===== config.mk =====
export PLATFORM = asap7
export DESIGN_NAME = kb_ascii_fifo
export DESIGN_NICKNAME = d
export VERILOG_FILES = /design/src/rtl/kb_ascii_fifo.sv
export SDC_FILE = /design/constraint.sdc
export NUM_CORES = 1
export LEC_CHECK = 0
export BUFFER_PORTS_ARGS = -buffer_cell BUFx2_ASAP7_75t_R
export CELL_PAD_IN_SITES_DETAIL_PLACEMENT = 1
export CELL_PAD_IN_SITES_GLOBAL_PLACEMENT = 1
export CORE_MARGIN = 1
export CORE_UTILIZATION = 30
export CORNER = BC
export CTS_CLUSTER_DIAMETER = 5
export DETAILED_ROUTE_END_ITERATION = 12
export PLACE_DENSITY_LB_ADDON = 0.1
export RECOVER_POWER = 100
export SLEW_MARGIN = 30
export SYNTH_ARGS = -nofsm -noshare
export SYNTH_HDL_FRONTEND = slang
export SYNTH_SLANG_ARGS = --single-unit
export TNS_END_PERCENT = 5

===== constraint.sdc =====
# times in ps, capacitances in fF
create_clock -name clk -period 330 [get_ports clk]
set_input_delay 66 -clock clk [delete_from_list [all_inputs] [get_ports clk]]
set_output_delay 66 -clock clk [all_outputs]
set_load 2 [all_outputs]

===== src/rtl/kb_ascii_fifo.sv =====
// PS/2 scan-code set 2 decoder with shift/caps tracking, ASCII translation
// and a small valid/ready character FIFO.
module kb_ascii_fifo #(
    parameter int DEPTH = 8,
    parameter int AW    = 3
) (
    input  logic          clk,
    input  logic          i_arst_n,
    input  logic          i_byte_en,
    input  logic [7:0]    i_byte,
    input  logic          i_ready,
    output logic          o_valid,
    output logic [6:0]    o_char,
    output logic          o_shift,
    output logic          o_capslock,
    output logic          o_overflow,
    output logic [AW:0]   o_count
);

    typedef enum logic [1:0] {ST_IDLE, ST_EXT, ST_BRK, ST_EXT_BRK} state_t;

    localparam logic [AW:0] FULL_COUNT = (AW+1)'(DEPTH);

    state_t      state_reg, state_next;
    logic        lshift_reg, lshift_next;
    logic        rshift_reg, rshift_next;
    logic        caps_reg, caps_next;
    logic        caps_held_reg, caps_held_next;
    logic        push_reg, push_next;
    logic [6:0]  push_char_reg, push_char_next;
    logic        overflow_reg;
    logic [AW:0] wr_ptr_reg, rd_ptr_reg;
    logic [6:0]  mem [DEPTH];

    logic [AW:0] count;
    logic        full, pop, wr_en;

    // Returns 0 for codes without a character; no table entry maps to 0.
    function automatic logic [6:0] translate(input logic [7:0] code,
                                             input logic shift,
                                             input logic caps);
        logic [6:0] ch;
        ch = 7'h00;
        case (code)
            8'h1C: ch = 7'h41;  8'h32: ch = 7'h42;  8'h21: ch = 7'h43;
            8'h23: ch = 7'h44;  8'h24: ch = 7'h45;  8'h2B: ch = 7'h46;
            8'h34: ch = 7'h47;  8'h33: ch = 7'h48;  8'h43: ch = 7'h49;
            8'h3B: ch = 7'h4A;  8'h42: ch = 7'h4B;  8'h4B: ch = 7'h4C;
            8'h3A: ch = 7'h4D;  8'h31: ch = 7'h4E;  8'h44: ch = 7'h4F;
            8'h4D: ch = 7'h50;  8'h15: ch = 7'h51;  8'h2D: ch = 7'h52;
            8'h1B: ch = 7'h53;  8'h2C: ch = 7'h54;  8'h3C: ch = 7'h55;
            8'h2A: ch = 7'h56;  8'h1D: ch = 7'h57;  8'h22: ch = 7'h58;
            8'h35: ch = 7'h59;  8'h1A: ch = 7'h5A;
            8'h16: ch = shift ? 7'h21 : 7'h31;
            8'h1E: ch = shift ? 7'h40 : 7'h32;
            8'h26: ch = shift ? 7'h23 : 7'h33;
            8'h25: ch = shift ? 7'h24 : 7'h34;
            8'h2E: ch = shift ? 7'h25 : 7'h35;
            8'h36: ch = shift ? 7'h5E : 7'h36;
            8'h3D: ch = shift ? 7'h26 : 7'h37;
            8'h3E: ch = shift ? 7'h2A : 7'h38;
            8'h46: ch = shift ? 7'h28 : 7'h39;
            8'h45: ch = shift ? 7'h29 : 7'h30;
            8'h29: ch = 7'h20;  8'h5A: ch = 7'h0D;  8'h66: ch = 7'h08;
            8'h0D: ch = 7'h09;  8'h76: ch = 7'h1B;
            default: ch = 7'h00;
        endcase
        // Only letters land in 'A'..'Z'; shifted digit symbols stay outside it.
        if (ch >= 7'h41 && ch <= 7'h5A && !(shift ^ caps))
            ch = ch + 7'h20;
        return ch;
    endfunction

    always_comb begin
        state_next     = state_reg;
        lshift_next    = lshift_reg;
        rshift_next    = rshift_reg;
        caps_next      = caps_reg;
        caps_held_next = caps_held_reg;
        push_next      = 1'b0;
        push_char_next = 7'h00;
        if (i_byte_en) begin
            case (state_reg)
                ST_IDLE: begin
                    case (i_byte)
                        8'hE0: state_next = ST_EXT;
                        8'hF0: state_next = ST_BRK;
                        8'hAA, 8'hFA, 8'hEE, 8'hFE, 8'h00, 8'hFF: ;
                        8'h12: lshift_next = 1'b1;
                        8'h59: rshift_next = 1'b1;
                        8'h58: begin
                            // Typematic repeats arrive while held and must not re-toggle.
                            if (!caps_held_reg)
                                caps_next = ~caps_reg;
                            caps_held_next = 1'b1;
                        end
                        default: begin
                            push_char_next = translate(i_byte, lshift_reg | rshift_reg, caps_reg);
                            push_next      = (push_char_next != 7'h00);
                        end
                    endcase
                end
                ST_EXT: begin
                    if (i_byte == 8'hF0) begin
                        state_next = ST_EXT_BRK;
                    end else begin
                        state_next = ST_IDLE;
                        if (i_byte == 8'h5A) begin
                            push_next      = 1'b1;
                            push_char_next = 7'h0D;
                        end
                    end
                end
                ST_BRK: begin
                    state_next = ST_IDLE;
                    if (i_byte == 8'h12) lshift_next = 1'b0;
                    if (i_byte == 8'h59) rshift_next = 1'b0;
                    if (i_byte == 8'h58) caps_held_next = 1'b0;
                end
                default: state_next = ST_IDLE;
            endcase
        end
    end

    assign count = wr_ptr_reg - rd_ptr_reg;
    assign full  = (count == FULL_COUNT);
    assign pop   = o_valid & i_ready;
    assign wr_en = push_reg & (!full | pop);

    always_ff @(posedge clk or negedge i_arst_n) begin
        if (!i_arst_n) begin
            state_reg     <= ST_IDLE;
            lshift_reg    <= 1'b0;
            rshift_reg    <= 1'b0;
            caps_reg      <= 1'b0;
            caps_held_reg <= 1'b0;
            push_reg      <= 1'b0;
            push_char_reg <= 7'h00;
            overflow_reg  <= 1'b0;
            wr_ptr_reg    <= '0;
            rd_ptr_reg    <= '0;
        end else begin
            state_reg     <= state_next;
            lshift_reg    <= lshift_next;
            rshift_reg    <= rshift_next;
            caps_reg      <= caps_next;
            caps_held_reg <= caps_held_next;
            push_reg      <= push_next;
            push_char_reg <= push_char_next;
            if (push_reg && full && !pop)
                overflow_reg <= 1'b1;
            if (wr_en)
                wr_ptr_reg <= wr_ptr_reg + 1'b1;
            if (pop)
                rd_ptr_reg <= rd_ptr_reg + 1'b1;
        end
    end

    always_ff @(posedge clk) begin
        if (wr_en)
            mem[wr_ptr_reg[AW-1:0]] <= push_char_reg;
    end

    assign o_valid    = (count != '0);
    assign o_char     = o_valid ? mem[rd_ptr_reg[AW-1:0]] : 7'h00;
    assign o_shift    = lshift_reg | rshift_reg;
    assign o_capslock = caps_reg;
    assign o_overflow = overflow_reg;
    assign o_count    = count;

endmodule


# Word level (Yosys, flattened, before mapping)
# Memories as Yosys holds them, arrays and structs flattened.
# Cells that the tools add are included.
# word_totals
regBits	23
latchBits	0
ram_bits	56
romBits	0
in_bits	12
n_memories	1
# memory_table
memory	depth	word_bits	rd	rd_clocked_by_memory_dff	wr	line	text
mem	8	7	1	0	1	33	logic [6:0] mem [DEPTH];
# classes
n_addsub	4
multipliers	0
n_div	0
n_lt_le_gt_ge	2
n_eq_ne	61
n_shift	0
muxes	43
bitwise	7
n_reduce_logical	18
# ops
operator	count
one-hot mux 7 bit (41 select lines)	1
equality test 8 x 6 -> 1 bit, second input constant	23
equality test 8 x 7 -> 1 bit, second input constant	12
two-way mux 7 bit	12
equality test 8 x 5 -> 1 bit, second input constant	8
equality test 8 bit, second input constant	7
two-way mux 5 bit	8
AND reduction 4 bit	4
one-hot mux 7 bit (2 select lines)	1
two-way mux 1 bit	12
inequality test 2 bit, second input constant	6
OR reduction 11 bit	1
adder 4 x 1 -> 4 bit, second input constant	2
equality test 8 x 4 -> 1 bit, second input constant	1
zero test 8 bit	1
two-way mux 4 bit	2
one-hot mux 1 bit (2 select lines)	4
one-hot mux 2 bit (2 select lines)	2
adder 7 x 6 -> 7 bit, second input constant	1
greater-or-equal comparator 7 bit, second input constant	1
less-or-equal comparator 7 bit, second input constant	1
nonzero test 7 bit	1
equality test 4 bit, second input constant	1
logical AND 1 bit	4
other kinds (14)	19

# Longest topological paths before layout
# Gate-level depths: netlist of run 1.
# depth
depth_word	17
mapped_depth	15
mapped_depth_nobuf	13

# Worst setup path before layout of run 1
# OpenSTA, ideal clock, no wires.
# synth_path
path_type	flip-flop to flip-flop
from	reg rd_ptr_reg[0]
to	mem mem[5][4]
setup_time_ps	15.0
t_arrival_ps	344.2
setup_slack_ps	-29.2
stages_incl_launch_ff	15
period_less_slack_ps	359.2
cell_sequence	DFFASRHQNx1 BUFx2 INVx1 AND2x2 FAx1 INVx1 FAx1 INVx1 AND4x1 NOR2x1 AND2x2 AND3x2 BUFx3 NAND2x1 OA21x2
# synth_between
elab_chain_cells	7
# synth_lines
item	line	text
from (decl)	32	logic [AW:0] wr_ptr_reg, rd_ptr_reg;
from (signal assigned)	155	rd_ptr_reg <= rd_ptr_reg + 1'b1;
subtractor 4 bit *	125	assign count = wr_ptr_reg - rd_ptr_reg;
via o_count[2]	17	output logic [AW:0] o_count
equality test 4 bit / nonzero test 4 bit (equally long branches)	126, 164	
zero test 1 bit / bitwise AND 1 bit (equally long branches)	128, 127	
bitwise OR 1 bit *	128	assign wr_en = push_reg & (!full | pop);
bitwise AND 1 bit *	128	
two-way mux 1 bit *	160	if (wr_en)
two-way mux 1 bit (implied by the code) *	161	mem[wr_ptr_reg[AW-1:0]] <= push_char_reg;
to (decl)	33	
# Mark *: on every way through the listed nets, which the timed path passes. The rest lies on a longest branch.

# Worst setup path after layout of run 1
# layout_path
from	reg rd_ptr_reg[0]
to	out o_char[0]
# layout_between
elab_chain_cells	3
# layout_lines
item	line	text
subtractor 4 bit	125	
nonzero test 4 bit	164	assign o_valid = (count != '0);
two-way mux 7 bit *	165	assign o_char = o_valid ? mem[rd_ptr_reg[AW-1:0]] : 7'h00;
to (decl)	13	output logic [6:0] o_char,
# Every way passes the cells marked *; elsewhere a longest branch is shown, timed or not.

==> results of run 1 <==
-- layout by cell type, fill, tap and decap left out, types with 22 or more instances in the layout --
master        n
BUFx3        27
BUFx2        24
DFFASRHQNx1  23
NAND2x1      48
AOI21x1      54
AND2x2       39
TIEHIx1      23
OA211x2      30
OR3x1        22
AND3x1       54
DFFHQNx1     56
INVx1        49
-- cell type report --
| cell class | instances | area, µm² |
|---|---|---|
| Tap cell | 114 | 3.32 |
| Clock inverter | 3 | 0.510 |
| Clock buffer | 13 | 2.10 |
| Inverter | 53 | 2.43 |
| Multi-Input combinational cell | 391 | 41.1 |
| Timing Repair Buffer | 50 | 4.04 |
| Sequential cell | 79 | 25.0 |
| Fill cell | 1332 | 158 |
| Tie cell | 23 | 1.01 |
-- power by group through the flow --
stage,clock network (W),registers [W],logic (W)
final,0.000323,0.000729,0.00108
after global routing,0.000337,0.000742,0.00114
after CTS,0.000327,0.000732,0.00105
after floorplan,0,0.000729,0.000834
after detailed placement,0,0.000748,0.00101
after global placement,0,0.000746,0.00101
-- per-layer routing --
metal | wire length [µm] | share of wire (%) | up-vias | GRT usage [%]
M1 | - | - | 2038 | -
M7 | 0 | 0 | - | 0
M3 | 891 | 49 | 185 | 14.7
M2 | 812 | 44 | 3116 | 18.6
M5 | 32 | 1.7 | 0 | 1.60
M4 | 94 | 5.1 | 26 | 1.42
M6 | 0 | 0 | 0 | 0
-- worst min path at each step --
stage / end / slack [ps] / cells past startpoint
final: state_reg[1] / 25 / 1
after global routing: state_reg[1] / 25 / 1
after CTS: state_reg[0] / 24 / 1
after detailed placement: mem[1][4] / 36 / 1
after global placement: mem[7][6] / 36 / 1
after floorplan: mem[1][0] / 35 / 1
-- worst max-delay path, stage by stage, from the launching register on --
cell and delay [ps]:
DFFASRHQNx1 53, BUFx3 39, OA211x2 54, OR3x1 26, AND3x1 15, BUFx2 15
-- timing repair --
action | CTS | global route
setup buffers | 3 | 3
gates cloned | 1 | 0
endpoints found under the setup margin | 8 | 61
hold endpoints to repair | 0 | 0
gates resized for setup | 3 | 13
pin swaps | 6 | 3
-- stage by stage --
step,setup WS [ps],cells,TNS (ps)
finish,-37.2,726,-261
global route,-46.3,726,-447
CTS,-36.7,723,-276
detailed placement,-2.44,703,-12.4
global placement,4.63,703,0
floorplan,-8.64,589,-51.4
-- kinds of logic (layout without fill, tap and decap cells) --
| family | count (synthesis) | in the layout |
|---|---|---|
| AND/OR/NAND/NOR | 233 | 234 |
| AO/OA/AOI/OAI | 140 | 140 |
| buffers and inverters | 97 | 119 |
| flip-flops | 79 | 79 |
| XOR/XNOR | 15 | 15 |
| adder cells (fa/ha/maj) | 2 | 2 |
| other | 1 | 23 |
==> results.json, run 1 <==
{
  "synth_area_leader_cell": "DFFHQNx1",
  "grt_max_degree": 58,
  "die_width_um": 17.5,
  "portBuffers": 26,
  "p_per_area_mw_per_mm2": 26900,
  "cts_tree": "built",
  "drcViolationCount": 0,
  "synthArstFlopShare_pct": 29.1,
  "track_usage_pct": 7.46,
  "grt_remaining_overflow": 0,
  "area_delta_synth_final_pct": 10.5,
  "slew_headroom_pct": 39.7,
  "fmax_mhz": 2720,
  "period_minus_slack_ps": 367,
  "synth_fa_ha_area_share_pct": 0.567,
  "synth_comb_area_leader": "simple AND/OR/NAND/NOR gates",
  "critical_path_arrival_ps": 301,
  "fp-row-count": 57,
  "failed_checks": "negative setup slack",
  "synth-xor-area-share_pct": 3.34,
  "finalHoldViolCount": 0,
  "rsz0062_at_grt": "yes",
  "n_antenna_cell": 0,
  "outcome": "complete, but fails checks",
  "worst_setup_path_start_kind": "register",
  "drt_iter0_markers": 101,
  "regToRegSetupSlack_ps": 0.06,
  "final_util_pct": 33.5,
  "synth_flop_cell": "DFFHQNx1",
  "cap_violations": 0,
  "core_um2": 238,
  "nets": 621,
  "cts_root_buf": "BUFx4",
  "initial_utilization_pct": 30.3,
  "skew_ps": 3.17,
  "ir_drop_uv": 10000,
  "pwr-share-comb_pct": 50.8,
  "dr.pass1.iters": 4,
  "routed_via_density": 7.39,
  "postPlaceCellArea_um2": 76.2,
  "finalCritPeriodShare_pct": 111,
  "drive_gt1_share_pct": 31.5,
  "syn_avg_cell_area_um2": 0.127,
  "io_pins": 27,
  "synth-compound-area-share_pct": 22.4,
  "internal_power_w": 0.00135,
  "worstMarginPinSlew_ps": 193,
  "startpoint": "rd_ptr_reg[0]",
  "ctsHtreeMaxLevel": 3,
  "ys_types": 38,
  "cts_made_buffers": 9,
  "largest_register_ffs": 56,
  "crit_path_end": "o_char[0]",
  "synth_top_area_share_pct": 22.7,
  "crit_type": "reg -> out",
  "fin_area_um2": 79.5,
  "postCtsHoldBufs": 0,
  "vias": 5365,
  "slew_violations": 0,
  "power.leakage_nw": 50.1,
  "required_ps": 264,
  "clk_pin_slew_ps": 20,
  "whs_ps": 25.3,
  "power.switching_w": 0.000783,
  "yosys.area_share.simple_pct": 30.2,
  "worst_slack_ps": -37.2,
  "seqPwrFrac_pct": 34.1,
  "reg2regPathDepth": 14,
  "ys_seq_elements": 79,
  "die_y_um": 17.5,
  "power.share.switching_pct": 36.7,
  "timing.rr.end": "mem[5][3]",
  "power_frac_clock_pct": 15.1,
  "detail-route-antenna-nets": 0,
  "syn_inst": 567,
  "setup_viol": 8,
  "routed_wl_um": 1830,
  "hold_class": "in -> async",
  "path_max_fanout": 57,
  "ys_top_cells_by_area": "DFFHQNx1 (23%), DFFASRHQNx1 (12%), AOI21x1 (8.7%)",
  "gp_congestion": 0.547,
  "totalPowerFinal_w": 0.00214,
  "end_kind": "primary output",
  "detailed_place_hpwl_um": 1340,
  "synth_warnings": 1,
  "clkLatencyLatePin_ps": 48,
  "cts_max_path_buffers": 2,
  "die_area_um2": 306,
  "detail_route.wl_per_cell_um": 2.52,
  "grt_first_pass_wirelength_um": 2830,
  "synth_seq_area_share_pct": 34.8,
  "netlist_area_um2": 72.0,
  "grt_pass1_vias": 5027,
  "synthTopCellsByCount": "AND3x1 (56), DFFHQNx1 (56), AOI21x1 (54)",
  "cts_sinks": 79,
  "r2r-start": "rd_ptr_reg[0]"
}
Power figures use the tool's default switching activity.
==> inputs of run 2 (changes only) <==
--- a/config.mk
+++ b/config.mk
@@ -13,8 +13,9 @@
 export CORNER = BC
 export CTS_CLUSTER_DIAMETER = 5
 export DETAILED_ROUTE_END_ITERATION = 12
-export PLACE_DENSITY_LB_ADDON = 0.1
+export PLACE_DENSITY = 0.57
 export RECOVER_POWER = 100
+export SKIP_LAST_GASP = 1
 export SLEW_MARGIN = 30
 export SYNTH_ARGS = -nofsm -noshare
 export SYNTH_HDL_FRONTEND = slang
==> run 2 against run 1 <==
  * The flow still finishes with violations (negative setup slack)
  * Routed wire length shrank 7.9%
  * Critical path depth grew 5
  * Clock power shrank 24%
  * Setup slack gained 0.89 ps
  * Power shrank 5.6%
  * Final cell count shrank 0.28%
  * Non-clock buffer count shrank 2
  * Sequential power is essentially flat
  * Critical endpoint is now o_char[3]
==> results.json, run 2 (synthesis results as in run 1) <==
{
  "outcome": "complete, but fails checks",
  "failed_checks": "negative setup slack",
  "whs_ps": 22.5,
  "detail_route.wl_per_cell_um": 2.33,
  "fp-row-count": 57,
  "critical_path_arrival_ps": 300,
  "routed_wl_um": 1690,
  "detail-route-antenna-nets": 0,
  "skew_ps": 3.98,
  "track_usage_pct": 6.71,
  "nFillCells": 1340,
  "die_area_um2": 306,
  "drt_iter0_markers": 114,
  "internal_power_w": 0.00126,
  "cts_sinks": 79,
  "power_frac_clock_pct": 12.1,
  "clkLatencyLatePin_ps": 50,
  "rsz0062_at_grt": "yes",
  "dr.pass1.iters": 4,
  "gp_congestion": 0.565,
  "ctsHtreeMaxLevel": 3,
  "io_pins": 27,
  "seq_area_um2": 25.0,
  "detailed_place_hpwl_um": 1240,
  "end_kind": "primary output",
  "slew_violations": 0,
  "die_y_um": 17.5,
  "grt.busiest_layer": "M2",
  "core_um2": 238,
  "required_ps": 264,
  "multi_input_area_um2": 40.9,
  "worstMarginPinSlew_ps": 140,
  "power.leakage_nw": 48.6,
  "setup_viol": 36,
  "drive_gt1_share_pct": 29.7,
  "p_per_area_mw_per_mm2": 25800,
  "power.switching_w": 0.000758,
  "slew_headroom_pct": 56.2,
  "use_m2_pct": 15.2,
  "routed_via_density": 7.19,
  "grtUsagem3_pct": 14.7,
  "finalHoldViolCount": 0,
  "worst_setup_path_start_kind": "register",
  "slowest_stage": "DFFASRHQNx1",
  "cap_violations": 0,
  "ir_drop_uv": 11000,
  "power.share.switching_pct": 37.6,
  "nets": 619,
  "portBuffers": 26,
  "place_ws_ps": 1.17,
  "worst_slack_ps": -36.3,
  "path_max_fanout": 5,
  "finalCritPeriodShare_pct": 111,
  "largest_register_ffs": 56,
  "cts_made_buffers": 9,
  "hold_class": "in -> async",
  "most-common-layout-cells": "AND3x1 (57), DFFHQNx1 (56), AOI21x1 (54)",
  "r2r-start": "rd_ptr_reg[0]",
  "cts_tree": "built",
  "n_antenna_cell": 0,
  "startpoint": "rd_ptr_reg[0]",
  "clk_pin_slew_ps": 21,
  "area_delta_synth_final_pct": 8.69,
  "drcViolationCount": 0,
  "grt_util_m4_pct": 0.979,
  "cpMostUsedCell": "FAx1",
  "cp_cell_sequence": "INVx4 -> AND2x4 -> FAx1 -> INVx1 -> FAx1 -> XOR2x2 -> XNOR2x2 -> OR4x2 -> AND3x1 -> BUFx3",
  "cp_slowest_stage_delay_ps": 52,
  "grt_max_degree": 58,
  "die_width_um": 17.5,
  "fmax_mhz": 2730,
  "initial_utilization_pct": 30.3,
  "grt_first_pass_wirelength_um": 2610,
  "finalSetupTns_ps": -375,
  "cts_max_path_buffers": 2,
  "seqPwrFrac_pct": 36.1,
  "pwr-share-comb_pct": 51.9,
  "totalPowerFinal_w": 0.00202,
  "vias": 5207,
  "mostFrequentLayoutCell": "AND3x1",
  "grt_pass1_vias": 4923,
  "grt_remaining_overflow": 0,
  "period_minus_slack_ps": 366,
  "crit_type": "reg -> out",
  "postCtsHoldBufs": 0,
  "cts_root_buf": "BUFx4"
}
run 2: cell types whose count changed in the layout (fill, tap and decap cells not counted), moves of 2 or more:
cell | previous run | this run
INVx4 | 2 | 5
OR3x1 | 22 | 27
AND3x2 | 4 | 1
AND3x1 | 54 | 57
BUFx24 | 2 | 0
BUFx3 | 27 | 19
OR3x2 | 5 | 0
BUFx2 | 24 | 30
run 2: path summary, 6_finish.rpt:
path                                      end  slack [ps]  depth (start not counted)
worst min-delay path             state_reg[1]          22                          1
worst max-delay path                o_char[3]         -36                         10
min in group clk                rd_ptr_reg[0]          33                          3
max in group asynchronous       rd_ptr_reg[0]         287                          1
worst min register to register      mem[3][2]          36                          1
worst max register to register      mem[2][5]          -7                         13
run 2: repair_timing:
| action | 4_1_cts | 5_1_grt |
|---|---|---|
| setup endpoints to repair | 8 | 49 |
| resized for setup | 1 | 1 |
| hold endpoints to repair | 0 | 0 |
| pin swaps | 2 | 5 |
| gates cloned | 1 | 0 |
| setup buffers | 1 | 3 |
run 2: area by class of cell:
class / count / area share [%]
multi-input combinational: 391 / 52.3
tap: 114 / 4.25
clock buffer: 12 / 1.79
clock inverter: 4 / 0.429
sequential: 79 / 32.0
inverter: 53 / 3.11
tie: 23 / 1.29
timing repair buffer: 48 / 4.83
run 2: per-stage QoR:
stage	util (%)	instance area, µm²	instances
2_1_floorplan	-	73.4	589
3_3_place_gp	32.1	76.2	703
3_5_place_dp	32.1	76.2	703
4_1_cts	32.9	78.2	721
5_1_grt	32.9	78.3	724
6_report	32.9	78.3	724
run 2: per-layer routing:
layer	routed length [µm]	share of wire, %
M4	68	4.0
M7	0	0
M5	27	1.6
M6	0	0
M2	695	41
M3	895	53
run 2: critical path: cells and delay by family (launching register included):
| family | cells | cell delay, ps |
|---|---|---|
| buffers and inverters | 3 | 35 |
| adders and majority gates | 2 | 35 |
| DFF | 1 | 52 |
| xor gates and xnor gates | 2 | 59 |
| and+or+nand+nor | 3 | 70 |
run 2: power groups by stage:
stage / Sequential [W] / Clock, W / Combinational (W)
2_1_floorplan: 0.000729 / 0 / 0.000834
3_3_place_gp: 0.000743 / 0 / 0.000994
3_5_place_dp: 0.000746 / 0 / 0.00101
4_1_cts: 0.000731 / 0.000246 / 0.00103
5_1_grt: 0.000739 / 0.000257 / 0.00109
6_report: 0.000728 / 0.000244 / 0.00105
==> inputs of run 3 (changes only) <==
--- a/config.mk
+++ b/config.mk
@@ -15,6 +15,7 @@
 export DETAILED_ROUTE_END_ITERATION = 12
 export PLACE_DENSITY = 0.57
 export RECOVER_POWER = 100
+export SKIP_CTS_REPAIR_TIMING = 1
 export SKIP_LAST_GASP = 1
 export SLEW_MARGIN = 30
 export SYNTH_ARGS = -nofsm -noshare
==> run 3 against run 2 <==
  * The run still ends with negative setup slack unresolved
  * First-iteration DRC count up 5.3%
  * Clock skew down 0.11 ps
  * Fmax up 0.30%
  * Die area unchanged
  * Worst hold slack better by 0.19 ps
  * Sequential cell count unchanged
  * Critical path type unchanged
  * Critical endpoint unchanged
  * Highest routed layer unchanged
==> results.json, run 3 (synthesis results as in run 1) <==
{
  "path_buf_inv": 3,
  "fmax_mhz": 2740,
  "cts_max_path_buffers": 2,
  "drive_gt1_share_pct": 29.7,
  "critical_path_arrival_ps": 299,
  "cts_tree": "built",
  "power.share.switching_pct": 37.6,
  "ctsHtreeMaxLevel": 3,
  "grt_pass1_vias": 4890,
  "worst_setup_path_start_kind": "register",
  "cts_root_buf": "BUFx4",
  "power.leakage_nw": 48.7,
  "clkLatencyLatePin_ps": 50,
  "die_y_um": 17.5,
  "failed_checks": "negative setup slack",
  "vias": 5252,
  "rsz0062_at_grt": "yes",
  "grt_remaining_overflow": 0,
  "routed_wl_um": 1690,
  "most-common-layout-cells": "AND3x1 (57), DFFHQNx1 (56), AOI21x1 (54)",
  "worstMarginPinSlew_ps": 136,
  "track_usage_pct": 6.64,
  "critPathTopFamily": "simple AND/OR/NAND/NOR gates",
  "regToRegSetupSlack_ps": -3,
  "cp_cell_sequence": "INVx4 -> AND2x4 -> FAx1 -> INVx1 -> FAx1 -> XOR2x2 -> XNOR2x2 -> OR4x2 -> AND3x1 -> BUFx3",
  "detail_route.wl_per_cell_um": 2.33,
  "nets": 619,
  "internal_power_w": 0.00126,
  "grt_first_pass_wirelength_um": 2590,
  "clk_pin_slew_ps": 21,
  "path_max_fanout": 5,
  "cap_violations": 0,
  "final_util_pct": 32.9,
  "power_frac_clock_pct": 12.1,
  "crit_type": "reg -> out",
  "die_width_um": 17.5,
  "end_kind": "primary output",
  "portBuffers": 26,
  "largest_register_ffs": 56,
  "worst_slack_ps": -35.2,
  "drt_iter0_markers": 120,
  "finalHoldViolCount": 0,
  "drcViolationCount": 0,
  "ir_drop_uv": 12300,
  "hold_class": "in -> async",
  "p_per_area_mw_per_mm2": 25800,
  "slew_headroom_pct": 57.3,
  "cts_sinks": 79,
  "outcome": "complete, but fails checks",
  "place_ws_ps": 1.17,
  "finalCritPeriodShare_pct": 111,
  "timing.rr.end": "mem[2][5]",
  "routed_via_density": 7.25,
  "detail-route-antenna-nets": 0,
  "seqPwrFrac_pct": 36.1,
  "skew_ps": 3.87,
  "reg2regPathDepth": 13,
  "area_delta_synth_final_pct": 8.69,
  "core_um2": 238,
  "cts_made_buffers": 9,
  "fp-row-count": 57,
  "power.switching_w": 0.000757,
  "die_area_um2": 306,
  "dr.pass1.iters": 3,
  "cp_slowest_stage_delay_ps": 52,
  "pwr-share-comb_pct": 51.8,
  "slew_violations": 0,
  "finalSetupTns_ps": -263,
  "slowest_stage": "DFFASRHQNx1",
  "grt_max_degree": 58,
  "detailed_place_hpwl_um": 1240,
  "initial_utilization_pct": 30.3,
  "mostFrequentLayoutCell": "AND3x1",
  "cpMostUsedCell": "FAx1",
  "setup_viol": 25,
  "required_ps": 264,
  "io_pins": 27,
  "period_minus_slack_ps": 365,
  "gp_congestion": 0.565,
  "r2r-start": "rd_ptr_reg[0]",
  "n_antenna_cell": 0
}
[run 3: cell type report]
class | instances | area, µm²
fillers | 1341 | 159
multi-input cells | 391 | 40.9
flip-flops and latches | 79 | 25.0
repair buffers | 48 | 3.78
well taps | 114 | 3.32
inverters | 53 | 2.43
clock buffers | 12 | 1.40
tie cells | 23 | 1.01
clock inverters | 4 | 0.335
[run 3: power by group through the flow]
stage	Sequential, W	Combinational (W)	Clock (W)
6_report	0.000728	0.00104	0.000243
5_1_grt	0.000739	0.00109	0.000257
4_1_cts	0.000731	0.00101	0.000246
3_5_place_dp	0.000746	0.00101	0
3_3_place_gp	0.000743	0.000994	0
2_1_floorplan	0.000729	0.000834	0
[run 3: how the worst max path moves through the flow]
stage / from / to / slack, ps / cells past startpoint
after CTS: rd_ptr_reg[0] / o_char[1] / -52 / 10
after detailed placement: rd_ptr_reg[0] / o_char[3] / 1 / 10
final: rd_ptr_reg[0] / o_char[3] / -35 / 10
after floorplan: rd_ptr_reg[0] / mem[5][4] / -9 / 14
after global routing: rd_ptr_reg[0] / o_char[3] / -44 / 10
after global placement: rd_ptr_reg[0] / o_char[1] / 5 / 10
[run 3: metal layers]
metal  up-vias  global-route usage, %  wire (µm)
M1        2034                      -          -
M2        3023                   15.2        696
M3         177                   14.4        886
M4          18                  0.979         76
M5           0                   1.40         26
M6           0                      0          0
M7           -                      0          0
[run 3: stage by stage]
| stage | total power [W] | hold slack [ps] | instance area, µm² | cells |
|---|---|---|---|---|
| after global routing | 0.00209 | 23.1 | 78.3 | 724 |
| final | 0.00202 | 22.7 | 78.3 | 724 |
| after detailed placement | 0.00175 | 36.3 | 76.2 | 703 |
| after floorplan | 0.00156 | 35.2 | 73.4 | 589 |
| after CTS | 0.00198 | 26.5 | 78.0 | 719 |
| after global placement | 0.00174 | 35.9 | 76.2 | 703 |
